<file path="src/rtl/sar_pkg.sv">
// Shared types and helpers for the SAR conversion sequencer and its capture slices.
package sar_pkg;

    localparam int unsigned MADC_DFLT = 17;
    localparam int unsigned CNT_W     = $clog2(MADC_DFLT + 1);

    typedef enum logic [2:0] {
        StIdle,
        StInit,
        StSamp,
        StComp,
        StUpdate,
        StWait
    } sar_state_e;

    // Zero or an over-range request both mean a full-length conversion.
    function automatic int unsigned clamp_ncycles(input int unsigned n, input int unsigned madc);
        return ((n == 0) || (n > madc)) ? madc : n;
    endfunction

endpackage

</file>
<file path="src/rtl/sar_capture.sv">
// One channel's successive-approximation code register: clear, single-bit write, and a
// look-ahead view of the value it will hold after the current edge.
module sar_capture #(
    parameter int unsigned Madc = 17,
    parameter int unsigned IdxW = $clog2(Madc + 1)
) (
    input  logic            clk,
    input  logic            rst,
    input  logic            i_clr,
    input  logic            i_wr_en,
    input  logic [IdxW-1:0] i_idx,
    input  logic            i_bit,
    output logic [Madc-1:0] o_code_next
);

    logic [Madc-1:0] r_code;

    always_comb begin
        o_code_next = r_code;
        if (i_clr) begin
            o_code_next = '0;
        end else if (i_wr_en) begin
            for (int i = 0; i < Madc; i++) begin
                if (i_idx == IdxW'(i)) begin
                    o_code_next[i] = i_bit;
                end
            end
        end
    end

    always_ff @(posedge clk or posedge rst) begin
        if (rst) begin
            r_code <= '0;
        end else begin
            r_code <= o_code_next;
        end
    end

endmodule

</file>
<file path="src/rtl/sar_sequencer.sv">
// Multi-channel SAR ADC conversion controller: phase strobes, per-channel capture and a
// one-deep valid/ready result register.
module sar_sequencer
    import sar_pkg::*;
#(
    parameter int unsigned Madc  = 17,
    parameter int unsigned Nch   = 4,
    parameter int unsigned Wsamp = 4,
    localparam int unsigned CntW = $clog2(Madc + 1)
) (
    input  logic                clk,
    input  logic                rst,
    input  logic                start,
    input  logic                abort,
    input  logic [CntW-1:0]     ncycles,
    input  logic [Wsamp-1:0]    samp_len,
    input  logic [Nch-1:0]      chan_en,
    input  logic [Nch-1:0]      comp_out,
    output logic                seq_init,
    output logic                seq_samp,
    output logic                seq_comp,
    output logic                seq_update,
    output logic [Nch-1:0]      en_chan,
    output logic                busy,
    output logic [Nch*Madc-1:0] result,
    output logic                result_valid,
    input  logic                result_ready
);

    sar_state_e         r_state;
    logic [Wsamp-1:0]   r_samp_len;
    logic [Wsamp-1:0]   r_samp_cnt;
    logic [CntW-1:0]    r_k;
    logic [CntW-1:0]    r_nlast;
    logic [Nch-1:0]     r_mask;
    logic [Nch-1:0]     r_en_chan;
    logic               r_busy;
    logic               r_seq_init;
    logic               r_seq_samp;
    logic               r_seq_comp;
    logic               r_seq_update;
    logic [Nch*Madc-1:0] r_result;
    logic               r_valid;

    logic                w_clr;
    logic                w_wr;
    logic                w_last;
    logic                w_load;
    logic [CntW-1:0]     w_bit_idx;
    logic [Nch*Madc-1:0] w_codes;

    assign w_clr     = (r_state == StIdle) && start && !abort;
    assign w_wr      = (r_state == StUpdate) && !abort;
    assign w_last    = (r_k == r_nlast);
    assign w_bit_idx = CntW'(Madc - 1) - r_k;

    // A result loads when the last pair completes into a free slot, or when WAIT drains.
    assign w_load = !abort &&
        (((r_state == StUpdate) && w_last && !(r_valid && !result_ready)) ||
         ((r_state == StWait) && result_ready));

    for (genvar g = 0; g < Nch; g++) begin : g_cap
        sar_capture #(
            .Madc (Madc),
            .IdxW (CntW)
        ) u_cap (
            .clk         (clk),
            .rst         (rst),
            .i_clr       (w_clr),
            .i_wr_en     (w_wr),
            .i_idx       (w_bit_idx),
            .i_bit       (comp_out[g] & r_mask[g]),
            .o_code_next (w_codes[g*Madc +: Madc])
        );
    end

    always_ff @(posedge clk or posedge rst) begin
        if (rst) begin
            r_state      <= StIdle;
            r_samp_len   <= '0;
            r_samp_cnt   <= '0;
            r_k          <= '0;
            r_nlast      <= '0;
            r_mask       <= '0;
            r_en_chan    <= '0;
            r_busy       <= 1'b0;
            r_seq_init   <= 1'b0;
            r_seq_samp   <= 1'b0;
            r_seq_comp   <= 1'b0;
            r_seq_update <= 1'b0;
        end else begin
            r_seq_init   <= 1'b0;
            r_seq_samp   <= 1'b0;
            r_seq_comp   <= 1'b0;
            r_seq_update <= 1'b0;
            if (abort) begin
                r_state   <= StIdle;
                r_busy    <= 1'b0;
                r_en_chan <= '0;
            end else begin
                unique case (r_state)
                    StIdle: begin
                        if (start) begin
                            r_samp_len <= samp_len;
                            r_nlast    <= CntW'(clamp_ncycles(32'(ncycles), Madc) - 1);
                            r_mask     <= chan_en;
                            r_en_chan  <= chan_en;
                            r_k        <= '0;
                            r_busy     <= 1'b1;
                            r_seq_init <= 1'b1;
                            r_state    <= StInit;
                        end
                    end
                    StInit: begin
                        r_samp_cnt <= '0;
                        r_seq_samp <= 1'b1;
                        r_state    <= StSamp;
                    end
                    StSamp: begin
                        if (r_samp_cnt == r_samp_len) begin
                            r_seq_comp <= 1'b1;
                            r_state    <= StComp;
                        end else begin
                            r_samp_cnt <= r_samp_cnt + 1'b1;
                            r_seq_samp <= 1'b1;
                        end
                    end
                    StComp: begin
                        r_seq_update <= 1'b1;
                        r_state      <= StUpdate;
                    end
                    StUpdate: begin
                        if (!w_last) begin
                            r_k        <= r_k + 1'b1;
                            r_seq_comp <= 1'b1;
                            r_state    <= StComp;
                        end else begin
                            r_en_chan <= '0;
                            if (r_valid && !result_ready) begin
                                r_state <= StWait;
                            end else begin
                                r_state <= StIdle;
                                r_busy  <= 1'b0;
                            end
                        end
                    end
                    StWait: begin
                        if (result_ready) begin
                            r_state <= StIdle;
                            r_busy  <= 1'b0;
                        end
                    end
                    default: begin
                        r_state   <= StIdle;
                        r_busy    <= 1'b0;
                        r_en_chan <= '0;
                    end
                endcase
            end
        end
    end

    always_ff @(posedge clk or posedge rst) begin
        if (rst) begin
            r_result <= '0;
            r_valid  <= 1'b0;
        end else if (w_load) begin
            r_result <= w_codes;
            r_valid  <= 1'b1;
        end else if (r_valid && result_ready) begin
            r_valid <= 1'b0;
        end
    end

    assign seq_init     = r_seq_init;
    assign seq_samp     = r_seq_samp;
    assign seq_comp     = r_seq_comp;
    assign seq_update   = r_seq_update;
    assign en_chan      = r_en_chan;
    assign busy         = r_busy;
    assign result       = r_result;
    assign result_valid = r_valid;

endmodule
</file>
<file path="config.mk">
export PLATFORM = asap7
export DESIGN_NAME = sar_sequencer
export DESIGN_NICKNAME = d
export VERILOG_FILES = /design/src/rtl/sar_pkg.sv /design/src/rtl/sar_capture.sv /design/src/rtl/sar_sequencer.sv
export SDC_FILE = /design/constraint.sdc
export NUM_CORES = 1
export LEC_CHECK = 0
export BUFFER_PORTS_ARGS = -buffer_cell BUFx2_ASAP7_75t_R
export CORE_MARGIN = 1
export CORE_UTILIZATION = 60
export CORNER = TC
export CTS_BUF_LIST = BUFx4_ASAP7_75t_R
export CTS_CLUSTER_SIZE = 40
export DETAILED_ROUTE_END_ITERATION = 16
export PLACE_DENSITY = 0.83
export SLEW_MARGIN = 0
export SYNTH_ARGS = -nofsm -noshare
export SYNTH_HDL_FRONTEND = slang
export SYNTH_SLANG_ARGS = --single-unit
export TNS_END_PERCENT = 50
</file>
<file path="constraint.sdc">
# times in ps, capacitances in fF
create_clock -name clk -period 1509 [get_ports clk]
set_input_delay 301.8 -clock clk [delete_from_list [all_inputs] [get_ports clk]]
set_output_delay 301.8 -clock clk [all_outputs]
set_load 1 [all_outputs]
</file>
Word-level counts from Yosys, hierarchy flattened
Cells that the tools add are included.
W data, S select, Z words.
Word-level totals
  bits in latches: 0
  RAM bits: 0
  flip-flop bits (word level): 171
  input port bits: 22
  memory bits (read-only): 0
  memories kept: 0
Operators by class
  eq/ne operators: 33
  shift-type cells: 0
  multipliers: 0
  divide/modulo/power cells: 0
  reduce and logical (&&, ||, !) cells: 28
  bitwise operators: 5
  $lt $le $gt $ge: 1
  add/subtract/negate cells: 4
  muxes and demuxes: 113
Operators by type and width (number)
  $mux W17: 8
  $mux W1: 85
  $eq A5 B4 Y1 const B: 8
  $eq A5 B3 Y1 const B: 4
  $mux W3: 6
  $pmux W3 S6: 1
  $mux W4: 4
  $mux W5: 3
  $ne A3 B3 Y1 const B: 5
  $pmux W4 S3: 1
  $reduce_and A3 Y1: 4
  $eq A5 B2 Y1 const B: 2
  $logic_not A5 Y1: 2
  $pmux W5 S2: 1
  $logic_and A1 B1 Y1: 9
  $pmux W4 S2: 1
  $eq A3 B2 Y1 const B: 2
  $eq A3 B3 Y1 const B: 2
  $ne A2 B2 Y1 const B: 3
  $reduce_bool A2 Y1: 3
  $add A5 B1 Y5 const B: 1
  $eq A5 B1 Y1 const B: 1
  $eq A5 B5 Y1: 1
  $eq A5 B5 Y1 const B: 1
  18 further kinds: 26

Logic depth before layout (Yosys ltp)
Gate-level depths: netlist of run 1.
  word-level depth: 7
  depth in mapped cells: 10
  mapped depth without buffers: 7

Modules after synthesis
A second synthesis of run 1 with hierarchy kept.
Unflattened totals
  cell total of the unflattened synthesis: 892
  area, all modules: 129.164 µm²
By module, submodules not included
  sar_sequencer: cells each 520, area an instance 73.877 µm², sequential area each 39.045 µm², instances 1
  sar_capture: cells each 93, area an instance 13.822 µm², sequential area each 6.444 µm², instances 4

Least setup slack after synthesis of run 1
OpenSTA, ideal clock, no wires.
  path kind: input to register
  from: input abort
  to: register r_nlast[2]
  path slack: 956.7 ps
  data arrival time: 528.2 ps
  cell stages on the path: 8
  required time: 1484.9 ps
  path buffers: 4
  setup time: 24.1 ps
  cell sequence: BUFx3 -> INVx1 -> AND4x2 -> NAND2x1 -> BUFx2 -> BUFx2 -> BUFx2 -> AOI21x1
Between the ends
  word-level cells in the longest chain between the ends: 2
RTL lines
  start, declared: RTL line sar_sequencer.sv:14  | input logic abort,
  $not A1 Y1 (no source line)
  $reduce_and A3 Y1 (no source line)
  end signal, assigned: RTL line sar_sequencer.sv:105  | r_nlast <= CntW'(clamp_ncycles(32'(ncycles), Madc) - 1);
  end, declared: RTL line sar_sequencer.sv:34  | logic [CntW-1:0] r_nlast;
Every way passes these cells.
A chain may end at the register's enable or synchronous reset.

Final worst setup path of run 1
  from: input result_ready
  to: register r_result[48], in the netlist result[48]
Between the ends
  word-level cells in the longest chain between the ends: 6
RTL lines
  start, declared: RTL line sar_sequencer.sv:27  | input logic result_ready
  $logic_not A1 Y1: RTL line sar_sequencer.sv:59  | (((r_state == StUpdate) && w_last && !(r_valid && !result_ready)) ||
  $logic_and A1 B1 Y1: RTL line sar_sequencer.sv:59
  $logic_not A1 Y1: RTL line sar_sequencer.sv:59
  $logic_and A1 B1 Y1: RTL line sar_sequencer.sv:59
  $logic_or A1 B1 Y1 (*): RTL line sar_sequencer.sv:59
  $logic_and A1 B1 Y1 (*): RTL line sar_sequencer.sv:58  | assign w_load = !abort &&
  end signal, assigned: RTL line sar_sequencer.sv:168  | r_result <= w_codes;
  end, declared: RTL line sar_sequencer.sv:42  | logic [Nch*Madc-1:0] r_result;
Every way passes the cells marked *; elsewhere a longest branch is shown, timed or not.

==> results of run 1 <==
## synth_stat cells (12+ instances only)
| cell type | number | area [sq um] |
|---|---|---|
| AND2x2_ASAP7_75t_R | 36 | 3.149 |
| AND3x1_ASAP7_75t_R | 18 | 1.575 |
| AO21x1_ASAP7_75t_R | 23 | 2.012 |
| BUFx2_ASAP7_75t_R | 28 | 2.041 |
| BUFx3_ASAP7_75t_R | 12 | 1.050 |
| BUFx6f_ASAP7_75t_R | 12 | 1.750 |
| DFFASRHQNx1_ASAP7_75t_R | 171 | 64.82 |
| INVx1_ASAP7_75t_R | 106 | 4.636 |
| NAND2x1_ASAP7_75t_R | 94 | 8.223 |
| NOR2x1_ASAP7_75t_R | 22 | 1.925 |
| OA21x2_ASAP7_75t_R | 92 | 9.390 |
| OAI21x1_ASAP7_75t_R | 43 | 5.016 |
| OR3x1_ASAP7_75t_R | 51 | 4.461 |
| XNOR2x2_ASAP7_75t_R | 13 | 2.085 |
## power groups by stage
stage           logic, W  registers [W]  clock network (W)
6_report        0.000102       0.000153          0.0000715
5_1_grt         0.000108       0.000155          0.0000760
4_1_cts         0.000103       0.000153          0.0000720
3_5_place_dp    0.000102       0.000157                  0
3_3_place_gp    0.000101       0.000157                  0
2_1_floorplan  0.0000822       0.000153                  0
## final timing paths
path	to	slack (ps)	cells past startpoint
max	result[48]	873	7
min	busy	57	1
max reg2reg	result[48]	908	7
min reg2reg	busy	57	1
max in group asynchronous	g_cap[2].u_cap.r_code[6]	1104	3
min in group asynchronous	g_cap[0].u_cap.r_code[6]	244	2
## per-stage QoR
stage                     hold WS (ps)  util (%)  instance area [sq um]  total power [W]
final                            57.26     68.67                  136.4        0.0003269
after global routing             59.18     68.67                  136.4        0.0003385
after CTS                        57.17     68.67                  136.4        0.0003278
after detailed placement         57.08     67.24                  133.6        0.0002587
after global placement           57.20     67.24                  133.6        0.0002573
after floorplan                  55.13         -                  128.1        0.0002348
## cells by family after synthesis
| family | count (synthesis) | share of synthesized area, % |
|---|---|---|
| buf+inv | 163 | 8.313 |
| flops | 171 | 53.72 |
| simple gates | 263 | 19.94 |
| compound gates | 179 | 15.73 |
| xor+xnor | 17 | 2.260 |
| other cells | 1 | 0.03625 |
## flip-flops by register name, indices dropped and copies added (netlist names)
register,flops
g_cap.u_cap.r_code,68
result,68
r_k,5
r_nlast,5
en_chan,4
r_mask,4
r_samp_cnt,4
r_samp_len,4
r_state,3
busy,1
result_valid,1
seq_comp,1
seq_init,1
seq_samp,1
seq_update,1
## metal layers
layer  up-vias  track usage (%)  part of all wire, %
M1        2891                -                    -
M2        4374            25.63                   36
M3         575            19.76                   49
M4          72            2.615                   12
M5           0            2.746                  2.7
M6           0                0                    0
M7           -                0                    0
## cells in the final DEF, fill, tap and decap left out
| cell | count |
|---|---|
| DFFASRHQNx1_ASAP7_75t_R | 171 |
| TIEHIx1_ASAP7_75t_R | 171 |
| INVx1_ASAP7_75t_R | 105 |
| BUFx2_ASAP7_75t_R | 99 |
| NAND2x1_ASAP7_75t_R | 94 |
| OA21x2_ASAP7_75t_R | 92 |
| OR3x1_ASAP7_75t_R | 51 |
| OAI21x1_ASAP7_75t_R | 43 |
| AND2x2_ASAP7_75t_R | 36 |
| AO21x1_ASAP7_75t_R | 23 |
| NOR2x1_ASAP7_75t_R | 22 |
| BUFx4_ASAP7_75t_R | 21 |
| AND3x1_ASAP7_75t_R | 18 |
| XNOR2x2_ASAP7_75t_R | 13 |
| OA211x2_ASAP7_75t_R | 11 |
| AND4x1_ASAP7_75t_R | 11 |
| OR4x1_ASAP7_75t_R | 9 |
| INVx2_ASAP7_75t_R | 8 |
| OR5x1_ASAP7_75t_R | 8 |
| AND5x1_ASAP7_75t_R | 8 |
| AOI21x1_ASAP7_75t_R | 5 |
| XOR2x2_ASAP7_75t_R | 4 |
| NAND2x2_ASAP7_75t_R | 4 |
| INVx3_ASAP7_75t_R | 4 |
| AND4x2_ASAP7_75t_R | 2 |
| AO221x1_ASAP7_75t_R | 2 |
| BUFx6f_ASAP7_75t_R | 2 |
| AO221x2_ASAP7_75t_R | 1 |
| OAI22x1_ASAP7_75t_R | 1 |
| AO32x1_ASAP7_75t_R | 1 |
| INVx4_ASAP7_75t_R | 1 |
| INVx5_ASAP7_75t_R | 1 |
| BUFx3_ASAP7_75t_R | 1 |
## worst max-delay path: stages
cell and delay [ps]:
BUFx2_ASAP7_75t_R 18, INVx1_ASAP7_75t_R 13, OR4x1_ASAP7_75t_R 44, AO221x2_ASAP7_75t_R 90
BUFx6f_ASAP7_75t_R 58, NAND2x1_ASAP7_75t_R 46, OA21x2_ASAP7_75t_R 29
## final cells by class
class / instances / area, sq um / area share [%]
Sequential cell: 171 / 64.82 / 47.53
Multi-Input combinational cell: 459 / 45.78 / 33.56
Timing Repair Buffer: 102 / 7.596 / 5.569
Tie cell: 171 / 7.480 / 5.484
Inverter: 109 / 4.855 / 3.560
Tap cell: 104 / 3.033 / 2.223
Clock buffer: 21 / 2.143 / 1.571
Clock inverter: 10 / 0.6853 / 0.5024
==> impl_metrics.xml, run 1 <==
<?xml version="1.0" encoding="UTF-8"?>
<metrics>
  <group name="run_status">
    <metric name="run_status" unit="">finished clean</metric>
  </group>
  <group name="sta">
    <metric name="report.final.slew_viol_count" unit="">0</metric>
    <metric name="setup_viol_count_final" unit="">0</metric>
    <metric name="clock.fmax" unit="MHz">1572</metric>
    <metric name="fin_crit" unit="ps">636.0</metric>
    <metric name="final_sum_of_negative_setup_slack" unit="ps">0</metric>
    <metric name="finalHoldViolations" unit="">0</metric>
    <metric name="grt_setup_unrepaired" unit="">false</metric>
    <metric name="worst_slack" unit="ps">873.0</metric>
    <metric name="tightestPinTransition" unit="ps">301.6</metric>
    <metric name="min_period_over_period" unit="%">42.15</metric>
    <metric name="timing.max_slew.rel_slack" unit="%">5.734</metric>
    <metric name="clock-skew-final" unit="ps">5.859</metric>
  </group>
  <group name="clocking">
    <metric name="clkSinkCount" unit="">171</metric>
    <metric name="cts_setup_buffers" unit="">0</metric>
    <metric name="postCtsHoldBufs" unit="">0</metric>
    <metric name="htree_num_levels" unit="">4</metric>
    <metric name="clk_latency" unit="ps">76</metric>
    <metric name="cts_inserted_buffers" unit="">17</metric>
    <metric name="worst_setup_hold_path_clk_slew" unit="ps">25</metric>
    <metric name="cts_repair_resize_count" unit="">0</metric>
    <metric name="cts_max_path_buffers" unit="">2</metric>
    <metric name="clockRootBuffer" unit="">BUFx4_ASAP7_75t_R</metric>
    <metric name="cts_tree" unit="">built</metric>
  </group>
  <group name="logic_synthesis">
    <metric name="yosys_most_used_dff" unit="">DFFASRHQNx1_ASAP7_75t_R</metric>
    <metric name="synth_async_sr_flop_share" unit="%">100.0</metric>
    <metric name="syn_avg_cell_area" unit="sq um">0.1520</metric>
    <metric name="yosysWarningCount" unit="">1</metric>
    <metric name="ys_ff_latch" unit="">171</metric>
    <metric name="postSynthCellCount" unit="">794</metric>
    <metric name="ys_seq_area_share" unit="%">53.72</metric>
    <metric name="synth.lib_cells_used.distinct" unit="">30</metric>
    <metric name="netlist_area" unit="sq um">120.7</metric>
  </group>
  <group name="pwr">
    <metric name="power_frac_comb" unit="%">31.3</metric>
    <metric name="power.density" unit="nW/um^2">2396</metric>
    <metric name="ir_worst_vdd" unit="V">0.0008229</metric>
    <metric name="clkPwrFrac" unit="%">21.9</metric>
    <metric name="pwr-share-seq" unit="%">46.9</metric>
    <metric name="switching_share" unit="%">34.13</metric>
    <metric name="cell_internal_pwr" unit="W">0.0002152</metric>
    <metric name="p_leak" unit="nW">100.9</metric>
    <metric name="netSwitchingPower" unit="W">0.0001116</metric>
  </group>
  <group name="global_route">
    <metric name="grt_max_degree" unit="">102</metric>
    <metric name="vias_in_the_first_global_route" unit="">7077</metric>
    <metric name="wire_length_of_the_first_global_routing_pass" unit="um">3519</metric>
    <metric name="gr-usage-all-layers" unit="%">10.24</metric>
    <metric name="globalRoute.totalOverflow" unit="">0</metric>
  </group>
  <group name="die">
    <metric name="die_h" unit="um">16.18</metric>
    <metric name="start_util" unit="%">60.75</metric>
    <metric name="num_rows" unit="">52</metric>
    <metric name="die_x" unit="um">16.18</metric>
    <metric name="num_io_pins" unit="">100</metric>
    <metric name="full_die_area" unit="sq um">261.8</metric>
    <metric name="design.core.area" unit="sq um">198.6</metric>
  </group>
  <group name="place">
    <metric name="hpwl" unit="um">1488</metric>
    <metric name="numPlacedInstances" unit="">1116</metric>
    <metric name="port_bufs" unit="">99</metric>
    <metric name="detailedPlace.worstSlack" unit="ps">855.7</metric>
    <metric name="routabilityCongestion" unit="">0.5582</metric>
  </group>
  <group name="critical_path">
    <metric name="worst_ep_required_time" unit="ps">1564</metric>
    <metric name="crit_fanout" unit="">100</metric>
    <metric name="rr_startpoint" unit="">r_k[0]</metric>
    <metric name="cp_data_arrival_time" unit="ps">691</metric>
    <metric name="setup.worst_path.start_class" unit="">input port</metric>
    <metric name="setup.worst_path.end_class" unit="">register</metric>
    <metric name="crit_type" unit="">input port to register</metric>
    <metric name="critPathLaunch" unit="">result_ready</metric>
  </group>
  <group name="detailed_routing">
    <metric name="detailedRoute.firstPassIterationCount" unit="">4</metric>
    <metric name="drc_errors" unit="">0</metric>
    <metric name="vias_per_cell" unit="">6.898</metric>
    <metric name="wl_m2" unit="um">797</metric>
    <metric name="antenna_left" unit="">0</metric>
    <metric name="detail_route.wl_per_cell" unit="um">1.904</metric>
    <metric name="detail_route.wirelength" unit="um">2184</metric>
    <metric name="route.vias.total" unit="">7912</metric>
    <metric name="m4WireLength" unit="um">258</metric>
    <metric name="drt_first_iter_violations" unit="">303</metric>
    <metric name="routed-wl-m3" unit="um">1067</metric>
  </group>
  <group name="run">
    <metric name="maxCapViolCount" unit="">0</metric>
  </group>
  <group name="final_layout">
    <metric name="nNetsFinal" unit="">1053</metric>
    <metric name="fillerInstances" unit="">1054</metric>
    <metric name="antenna_cells" unit="">0</metric>
    <metric name="final_layout_size_suffix_gt1_share" unit="%">28.76</metric>
    <metric name="stdcell_count" unit="">1147</metric>
    <metric name="flow.area_growth_from_synthesis" unit="%">13.04</metric>
  </group>
  <group name="hold_path">
    <metric name="worst_hold_launch" unit="">busy</metric>
    <metric name="min_path_type" unit="">register to register</metric>
  </group>
</metrics>
(Power assumes the default switching activity.)
==> run 2: changes to the inputs <==
--- a/config.mk
+++ b/config.mk
@@ -5,14 +5,15 @@
 export SDC_FILE = /design/constraint.sdc
 export NUM_CORES = 1
 export LEC_CHECK = 0
+export ABC_AREA = 1
 export BUFFER_PORTS_ARGS = -buffer_cell BUFx2_ASAP7_75t_R
 export CORE_MARGIN = 1
-export CORE_UTILIZATION = 60
+export CORE_UTILIZATION = 56
 export CORNER = TC
 export CTS_BUF_LIST = BUFx4_ASAP7_75t_R
 export CTS_CLUSTER_SIZE = 40
 export DETAILED_ROUTE_END_ITERATION = 16
-export PLACE_DENSITY = 0.83
+export PLACE_DENSITY = 0.81
 export SLEW_MARGIN = 0
 export SYNTH_ARGS = -nofsm -noshare
 export SYNTH_HDL_FRONTEND = slang
==> constraint.sdc (replaced) <==
# times in ps, capacitances in fF
create_clock -name clk -period 582 [get_ports clk]
set_input_delay 116.4 -clock clk [delete_from_list [all_inputs] [get_ports clk]]
set_output_delay 116.4 -clock clk [all_outputs]
set_load 1 [all_outputs]
==> impl_metrics.xml, run 2 <==
<?xml version="1.0" encoding="UTF-8"?>
<metrics>
  <group name="die">
    <metric name="start_util" unit="%">57.36</metric>
    <metric name="die_h" unit="um">17.68</metric>
    <metric name="num_io_pins" unit="">100</metric>
    <metric name="full_die_area" unit="sq um">312.7</metric>
    <metric name="design.core.area" unit="sq um">240.2</metric>
    <metric name="die_x" unit="um">17.68</metric>
    <metric name="num_rows" unit="">57</metric>
  </group>
  <group name="pwr">
    <metric name="power_frac_comb" unit="%">42.7</metric>
    <metric name="pwr-share-seq" unit="%">38.6</metric>
    <metric name="power.density" unit="nW/um^2">6809</metric>
    <metric name="netSwitchingPower" unit="W">0.0004509</metric>
    <metric name="cell_internal_pwr" unit="W">0.0006033</metric>
    <metric name="p_leak" unit="nW">104.2</metric>
    <metric name="clkPwrFrac" unit="%">18.7</metric>
    <metric name="ir_worst_vdd" unit="V">0.002433</metric>
    <metric name="total_power" unit="W">0.001054</metric>
    <metric name="switching_share" unit="%">42.77</metric>
  </group>
  <group name="critical_path">
    <metric name="setup.worst_path.end_class" unit="">register</metric>
    <metric name="crit_fanout" unit="">10</metric>
    <metric name="rr_startpoint" unit="">r_k[0]</metric>
    <metric name="cp_data_arrival_time" unit="ps">484</metric>
    <metric name="critPathLaunch" unit="">r_k[0]</metric>
    <metric name="critical-path-slowest-cell" unit="">DFFASRHQNx1_ASAP7_75t_R</metric>
    <metric name="path_cells" unit="">NAND2x2, NOR3x1, OAI21x1, NOR2x1, NAND2x1, NAND2x1, OAI21x1</metric>
    <metric name="worst_ep_required_time" unit="ps">637</metric>
    <metric name="r2r_end" unit="">result[1]</metric>
    <metric name="max_incr_delay_on_cp" unit="ps">94</metric>
    <metric name="crit_type" unit="">register to register</metric>
    <metric name="reg2reg_setup_slack" unit="ps">153</metric>
    <metric name="setup.worst_path.start_class" unit="">register</metric>
    <metric name="ff_to_ff_path_depth" unit="">7</metric>
    <metric name="crit_end" unit="">result[1]</metric>
  </group>
  <group name="final_layout">
    <metric name="layout.core_utilization" unit="%">64.47</metric>
    <metric name="nNetsFinal" unit="">1222</metric>
    <metric name="final_layout_size_suffix_gt1_share" unit="%">18.38</metric>
    <metric name="final_common_cell" unit="">INVx1_ASAP7_75t_R</metric>
    <metric name="antenna_cells" unit="">0</metric>
    <metric name="final_cell_mix" unit="">180 x INVx1_ASAP7_75t_R, 171 x DFFASRHQNx1_ASAP7_75t_R, 171 x TIEHIx1_ASAP7_75t_R</metric>
    <metric name="flow.area_growth_from_synthesis" unit="%">12.39</metric>
  </group>
  <group name="clocking">
    <metric name="postCtsHoldBufs" unit="">0</metric>
    <metric name="clkSinkCount" unit="">171</metric>
    <metric name="cts_inserted_buffers" unit="">17</metric>
    <metric name="cts_setup_buffers" unit="">0</metric>
    <metric name="clockRootBuffer" unit="">BUFx4_ASAP7_75t_R</metric>
    <metric name="worst_setup_hold_path_clk_slew" unit="ps">28</metric>
    <metric name="htree_num_levels" unit="">4</metric>
    <metric name="cts_tree" unit="">built</metric>
    <metric name="cts_repair_resize_count" unit="">0</metric>
    <metric name="cts_max_path_buffers" unit="">2</metric>
    <metric name="clk_latency" unit="ps">78</metric>
  </group>
  <group name="sta">
    <metric name="clock.fmax" unit="MHz">2331</metric>
    <metric name="min_period_over_period" unit="%">73.72</metric>
    <metric name="grt_setup_unrepaired" unit="">false</metric>
    <metric name="fin_crit" unit="ps">429.1</metric>
    <metric name="setup_viol_count_final" unit="">0</metric>
    <metric name="clock-skew-final" unit="ps">5.871</metric>
    <metric name="report.final.slew_viol_count" unit="">0</metric>
    <metric name="worst_slack" unit="ps">152.9</metric>
    <metric name="finalHoldViolations" unit="">0</metric>
    <metric name="tightestPinTransition" unit="ps">260.3</metric>
    <metric name="final_sum_of_negative_setup_slack" unit="ps">0</metric>
    <metric name="timing.max_slew.rel_slack" unit="%">18.64</metric>
  </group>
  <group name="global_route">
    <metric name="vias_in_the_first_global_route" unit="">8166</metric>
    <metric name="gr-usage-all-layers" unit="%">10.04</metric>
    <metric name="grt_max_degree" unit="">109</metric>
    <metric name="wire_length_of_the_first_global_routing_pass" unit="um">4131</metric>
    <metric name="globalRoute.totalOverflow" unit="">0</metric>
  </group>
  <group name="logic_synthesis">
    <metric name="synthDominantCellAreaShare" unit="%">47.05</metric>
    <metric name="ys_seq_area_share" unit="%">47.05</metric>
    <metric name="postSynthCellCount" unit="">950</metric>
    <metric name="syn_avg_cell_area" unit="sq um">0.1450</metric>
    <metric name="ys_top_cells_by_area" unit="">DFFASRHQNx1_ASAP7_75t_R 47%, AOI21x1_ASAP7_75t_R 11%, OAI21x1_ASAP7_75t_R 11%</metric>
    <metric name="synth_largest_area_cell" unit="">DFFASRHQNx1_ASAP7_75t_R</metric>
    <metric name="yosys_most_used_dff" unit="">DFFASRHQNx1_ASAP7_75t_R</metric>
    <metric name="count_leader_synth" unit="">INVx1_ASAP7_75t_R</metric>
    <metric name="netlist_area" unit="sq um">137.8</metric>
    <metric name="synth_async_sr_flop_share" unit="%">100.0</metric>
    <metric name="yosysWarningCount" unit="">1</metric>
    <metric name="synth.lib_cells_used.distinct" unit="">36</metric>
    <metric name="ys_ff_latch" unit="">171</metric>
    <metric name="ys_top_cells_by_count" unit="">182 x INVx1_ASAP7_75t_R, 171 x DFFASRHQNx1_ASAP7_75t_R, 133 x AOI21x1_ASAP7_75t_R, 125 x OAI21x1_ASAP7_75t_R, 76 x NAND2x1_ASAP7_75t_R</metric>
  </group>
  <group name="detailed_routing">
    <metric name="antenna_left" unit="">0</metric>
    <metric name="detail_route.wl_per_cell" unit="um">1.911</metric>
    <metric name="detailedRoute.firstPassIterationCount" unit="">4</metric>
    <metric name="routed-wl-m3" unit="um">1294</metric>
    <metric name="m4WireLength" unit="um">266</metric>
    <metric name="top_layer_in_use" unit="">M5</metric>
    <metric name="wl_m2" unit="um">912</metric>
    <metric name="vias_per_cell" unit="">6.729</metric>
    <metric name="route.vias.total" unit="">8929</metric>
    <metric name="drc_errors" unit="">0</metric>
    <metric name="detail_route.wirelength" unit="um">2536</metric>
    <metric name="drt_first_iter_violations" unit="">192</metric>
  </group>
  <group name="hold_path">
    <metric name="worst_hold_launch" unit="">samp_len[1]</metric>
    <metric name="min_path_type" unit="">input port to register</metric>
  </group>
  <group name="place">
    <metric name="routabilityCongestion" unit="">0.5724</metric>
    <metric name="detailedPlace.worstSlack" unit="ps">152.6</metric>
    <metric name="hpwl" unit="um">1833</metric>
    <metric name="port_bufs" unit="">99</metric>
  </group>
  <group name="run">
    <metric name="maxCapViolCount" unit="">0</metric>
  </group>
  <group name="run_status">
    <metric name="run_status" unit="">finished clean</metric>
  </group>
</metrics>
[run 2: through the flow]
step                      instances  hold slack, ps  area [sq um]
after floorplan                1120           54.75         145.2
after detailed placement       1295           57.36         151.8
final                          1327           55.59         154.8
after global placement         1295           56.42         151.8
after global routing           1327           49.36         154.8
after CTS                      1327           52.79         154.8
[run 2: critical path: cells and delay by family (launching register included)]
kind             cells  cell delay, ps
AO/OA/AOI/OAI        2             102
flip-flops           1              94
AND/OR/NAND/NOR      5             208
[run 2: final cells by class]
cell class                 count  area [sq um]
tie                          171         7.480
clock buffer                  18         1.837
fill                        1238         85.34
clock inverter                14         1.210
multi-input combinational    532         58.73
tap                          114         3.324
inverter                     196         8.996
sequential                   171         64.82
timing repair buffer         111         8.442
[run 2: power groups by stage]
stage / clock network, W / logic, W / registers [W]
finish: 0.000198 / 0.000450 / 0.000406
global route: 0.000209 / 0.000477 / 0.000411
CTS: 0.000198 / 0.000454 / 0.000407
detailed placement: 0 / 0.000453 / 0.000416
global placement: 0 / 0.000448 / 0.000415
floorplan: 0 / 0.000361 / 0.000410
[run 2: per-layer routing]
metal / vias to the layer above / GRT usage [%]
M7: - / 0
M6: 0 / 0
M5: 0 / 2.480
M4: 75 / 2.190
M3: 565 / 20.13
M2: 4992 / 24.50
M1: 3297 / -
[run 2: how the worst min path moves through the flow]
stage                               end  slack (ps)  cells after the start
after floorplan              en_chan[0]          55                      1
after detailed placement     en_chan[2]          57                      1
after global routing      r_samp_len[1]          49                      2
final                     r_samp_len[1]          56                      2
after global placement       en_chan[3]          56                      1
after CTS                 r_samp_len[0]          53                      2
[run 2: cell families after synthesis]
| family | count (synthesis) | share of synthesized area (%) |
|---|---|---|
| DFF | 171 | 47.05 |
| xor gates and xnor gates | 14 | 1.662 |
| AOI/OAI and AO/OA | 294 | 24.33 |
| other | 1 | 0.03175 |
| buffers and inverters | 246 | 10.29 |
| and+or+nand+nor | 224 | 16.64 |
==> run 3: changes to the inputs <==
--- a/config.mk
+++ b/config.mk
@@ -5,15 +5,15 @@
 export SDC_FILE = /design/constraint.sdc
 export NUM_CORES = 1
 export LEC_CHECK = 0
-export ABC_AREA = 1
+export ABC_AREA = 0
 export BUFFER_PORTS_ARGS = -buffer_cell BUFx2_ASAP7_75t_R
 export CORE_MARGIN = 1
-export CORE_UTILIZATION = 56
+export CORE_UTILIZATION = 60
 export CORNER = TC
 export CTS_BUF_LIST = BUFx4_ASAP7_75t_R
 export CTS_CLUSTER_SIZE = 40
 export DETAILED_ROUTE_END_ITERATION = 16
-export PLACE_DENSITY = 0.81
+export PLACE_DENSITY = 0.83
 export SLEW_MARGIN = 0
 export SYNTH_ARGS = -nofsm -noshare
 export SYNTH_HDL_FRONTEND = slang
==> constraint.sdc (replaced) <==
# times in ps, capacitances in fF
create_clock -name clk -period 420 [get_ports clk]
set_input_delay 84 -clock clk [delete_from_list [all_inputs] [get_ports clk]]
set_output_delay 84 -clock clk [all_outputs]
set_load 1 [all_outputs]
==> impl_metrics.xml, run 3 (synthesized netlist as in run 1, its figures left out) <==
<?xml version="1.0" encoding="UTF-8"?>
<metrics>
  <group name="final_layout">
    <metric name="finalInstanceArea" unit="sq um">138.1</metric>
    <metric name="fillerInstances" unit="">1043</metric>
    <metric name="area_occupied_by_multi_input_gates" unit="sq um">45.78</metric>
    <metric name="final_cell_mix" unit="">171 x DFFASRHQNx1_ASAP7_75t_R, 171 x TIEHIx1_ASAP7_75t_R, 105 x INVx1_ASAP7_75t_R</metric>
    <metric name="final_layout_size_suffix_gt1_share" unit="%">29.71</metric>
    <metric name="flow.area_growth_from_synthesis" unit="%">14.46</metric>
    <metric name="nNetsFinal" unit="">1066</metric>
    <metric name="antenna_cells" unit="">0</metric>
    <metric name="sequential_cell_area" unit="sq um">64.82</metric>
  </group>
  <group name="global_route">
    <metric name="wire_length_of_the_first_global_routing_pass" unit="um">3594</metric>
    <metric name="vias_in_the_first_global_route" unit="">7180</metric>
    <metric name="grt_max_degree" unit="">80</metric>
    <metric name="gr-usage-all-layers" unit="%">10.47</metric>
    <metric name="globalRoute.totalOverflow" unit="">0</metric>
  </group>
  <group name="detailed_routing">
    <metric name="detail_route.wirelength" unit="um">2205</metric>
    <metric name="detailedRoute.firstPassIterationCount" unit="">4</metric>
    <metric name="routed-wl-m3" unit="um">1057</metric>
    <metric name="m4WireLength" unit="um">306</metric>
    <metric name="drt_first_iter_violations" unit="">347</metric>
    <metric name="route.vias.total" unit="">7982</metric>
    <metric name="wl_m2" unit="um">785</metric>
    <metric name="detail_route.wl_per_cell" unit="um">1.899</metric>
    <metric name="vias_per_cell" unit="">6.875</metric>
    <metric name="antenna_left" unit="">0</metric>
    <metric name="drc_errors" unit="">0</metric>
  </group>
  <group name="sta">
    <metric name="report.final.slew_viol_count" unit="">0</metric>
    <metric name="tightestPinTransition" unit="ps">172.1</metric>
    <metric name="timing.max_slew.rel_slack" unit="%">46.21</metric>
    <metric name="setup_viol_count_final" unit="">0</metric>
    <metric name="worst_slack" unit="ps">45.93</metric>
    <metric name="fin_crit" unit="ps">374.1</metric>
    <metric name="final_sum_of_negative_setup_slack" unit="ps">0</metric>
    <metric name="grt_setup_unrepaired" unit="">false</metric>
    <metric name="clock-skew-final" unit="ps">7.018</metric>
    <metric name="finalHoldViolations" unit="">0</metric>
    <metric name="min_hold_slack" unit="ps">22.73</metric>
    <metric name="clock.fmax" unit="MHz">2673</metric>
    <metric name="min_period_over_period" unit="%">89.06</metric>
  </group>
  <group name="pwr">
    <metric name="switching_share" unit="%">35.05</metric>
    <metric name="power_frac_comb" unit="%">31.6</metric>
    <metric name="power.density" unit="nW/um^2">8606</metric>
    <metric name="cell_internal_pwr" unit="W">0.0007719</metric>
    <metric name="ir_worst_vdd" unit="V">0.002724</metric>
    <metric name="clkPwrFrac" unit="%">22.5</metric>
    <metric name="total_power" unit="W">0.001189</metric>
    <metric name="pwr-share-seq" unit="%">45.9</metric>
    <metric name="p_leak" unit="nW">104.0</metric>
    <metric name="netSwitchingPower" unit="W">0.0004166</metric>
  </group>
  <group name="critical_path">
    <metric name="crit_fanout" unit="">57</metric>
    <metric name="setup.worst_path.start_class" unit="">register</metric>
    <metric name="crit_type" unit="">register to register</metric>
    <metric name="worst_ep_required_time" unit="ps">479</metric>
    <metric name="setup.worst_path.end_class" unit="">register</metric>
    <metric name="cp_data_arrival_time" unit="ps">433</metric>
  </group>
  <group name="run">
    <metric name="maxCapViolCount" unit="">0</metric>
  </group>
  <group name="clocking">
    <metric name="clk_latency" unit="ps">78</metric>
    <metric name="postCtsHoldBufs" unit="">0</metric>
    <metric name="cts_repair_resize_count" unit="">0</metric>
    <metric name="worst_setup_hold_path_clk_slew" unit="ps">28</metric>
    <metric name="clockRootBuffer" unit="">BUFx4_ASAP7_75t_R</metric>
    <metric name="htree_num_levels" unit="">4</metric>
    <metric name="cts_tree" unit="">built</metric>
    <metric name="cts_setup_buffers" unit="">0</metric>
    <metric name="cts_inserted_buffers" unit="">17</metric>
    <metric name="cts_max_path_buffers" unit="">2</metric>
    <metric name="clkSinkCount" unit="">171</metric>
  </group>
  <group name="hold_path">
    <metric name="min_path_type" unit="">input port to asynchronous set/reset pin</metric>
  </group>
  <group name="place">
    <metric name="placed_area" unit="sq um">134.9</metric>
    <metric name="detailedPlace.worstSlack" unit="ps">52.12</metric>
    <metric name="hpwl" unit="um">1559</metric>
    <metric name="port_bufs" unit="">99</metric>
    <metric name="routabilityCongestion" unit="">0.5772</metric>
  </group>
  <group name="die">
    <metric name="full_die_area" unit="sq um">261.8</metric>
    <metric name="die_x" unit="um">16.18</metric>
    <metric name="die_h" unit="um">16.18</metric>
    <metric name="num_rows" unit="">52</metric>
    <metric name="design.core.area" unit="sq um">198.6</metric>
    <metric name="num_io_pins" unit="">100</metric>
    <metric name="start_util" unit="%">60.75</metric>
  </group>
  <group name="run_status">
    <metric name="run_status" unit="">finished clean</metric>
  </group>
</metrics>
-- run 3: layout make-up --
| class | count | share of cell area, % |
|---|---|---|
| timing repair buffer | 115 | 6.450 |
| multi-input combinational | 459 | 33.15 |
| inverter | 109 | 3.515 |
| clock inverter | 14 | 1.013 |
| clock buffer | 18 | 1.330 |
| tap | 104 | 2.196 |
| tie | 171 | 5.415 |
| sequential | 171 | 46.93 |
-- run 3: path summary, 6_finish.rpt --
| path | start | end | slack, ps | cells past startpoint |
|---|---|---|---|---|
| min in group clk | samp_len[3] | r_samp_len[3] | 27 | 2 |
| min | rst | g_cap[3].u_cap.r_code[7] | 23 | 2 |
| max reg2reg | r_nlast[2] | result[31] | 46 | 7 |
| max | r_nlast[2] | result[31] | 46 | 7 |
| max in group asynchronous | rst | result[50] | 293 | 3 |
| min reg2reg | busy | busy | 57 | 1 |
-- run 3: stage by stage --
stage | cells | utilization (%)
after floorplan | 964 | -
after global placement | 1129 | 67.90
after detailed placement | 1129 | 67.90
after CTS | 1161 | 69.53
after global routing | 1161 | 69.53
final | 1161 | 69.53
-- run 3: layer usage --
| metal | share of wire [%] | GRT usage, % |
|---|---|---|
| M7 | 0 | 0 |
| M6 | 0.045 | 0 |
| M5 | 2.4 | 2.125 |
| M4 | 14 | 3.496 |
| M3 | 48 | 19.62 |
| M2 | 36 | 26.74 |
-- run 3: power groups by stage --
stage	clock, W	combinational [W]	sequential (W)
global route	0.000286	0.000398	0.000550
detailed placement	0	0.000377	0.000557
CTS	0.000270	0.000378	0.000545
floorplan	0	0.000295	0.000546
finish	0.000267	0.000376	0.000545
global placement	0	0.000372	0.000557
-- run 3: worst max-delay path, cell delays in order (launching register included) --
cell	delay (ps)
DFFASRHQNx1_ASAP7_75t_R	72
XOR2x2_ASAP7_75t_R	34
AO221x1_ASAP7_75t_R	33
OR5x1_ASAP7_75t_R	52
AO221x2_ASAP7_75t_R	42
BUFx6f_ASAP7_75t_R	36
NAND2x1_ASAP7_75t_R	29
OA21x2_ASAP7_75t_R	26
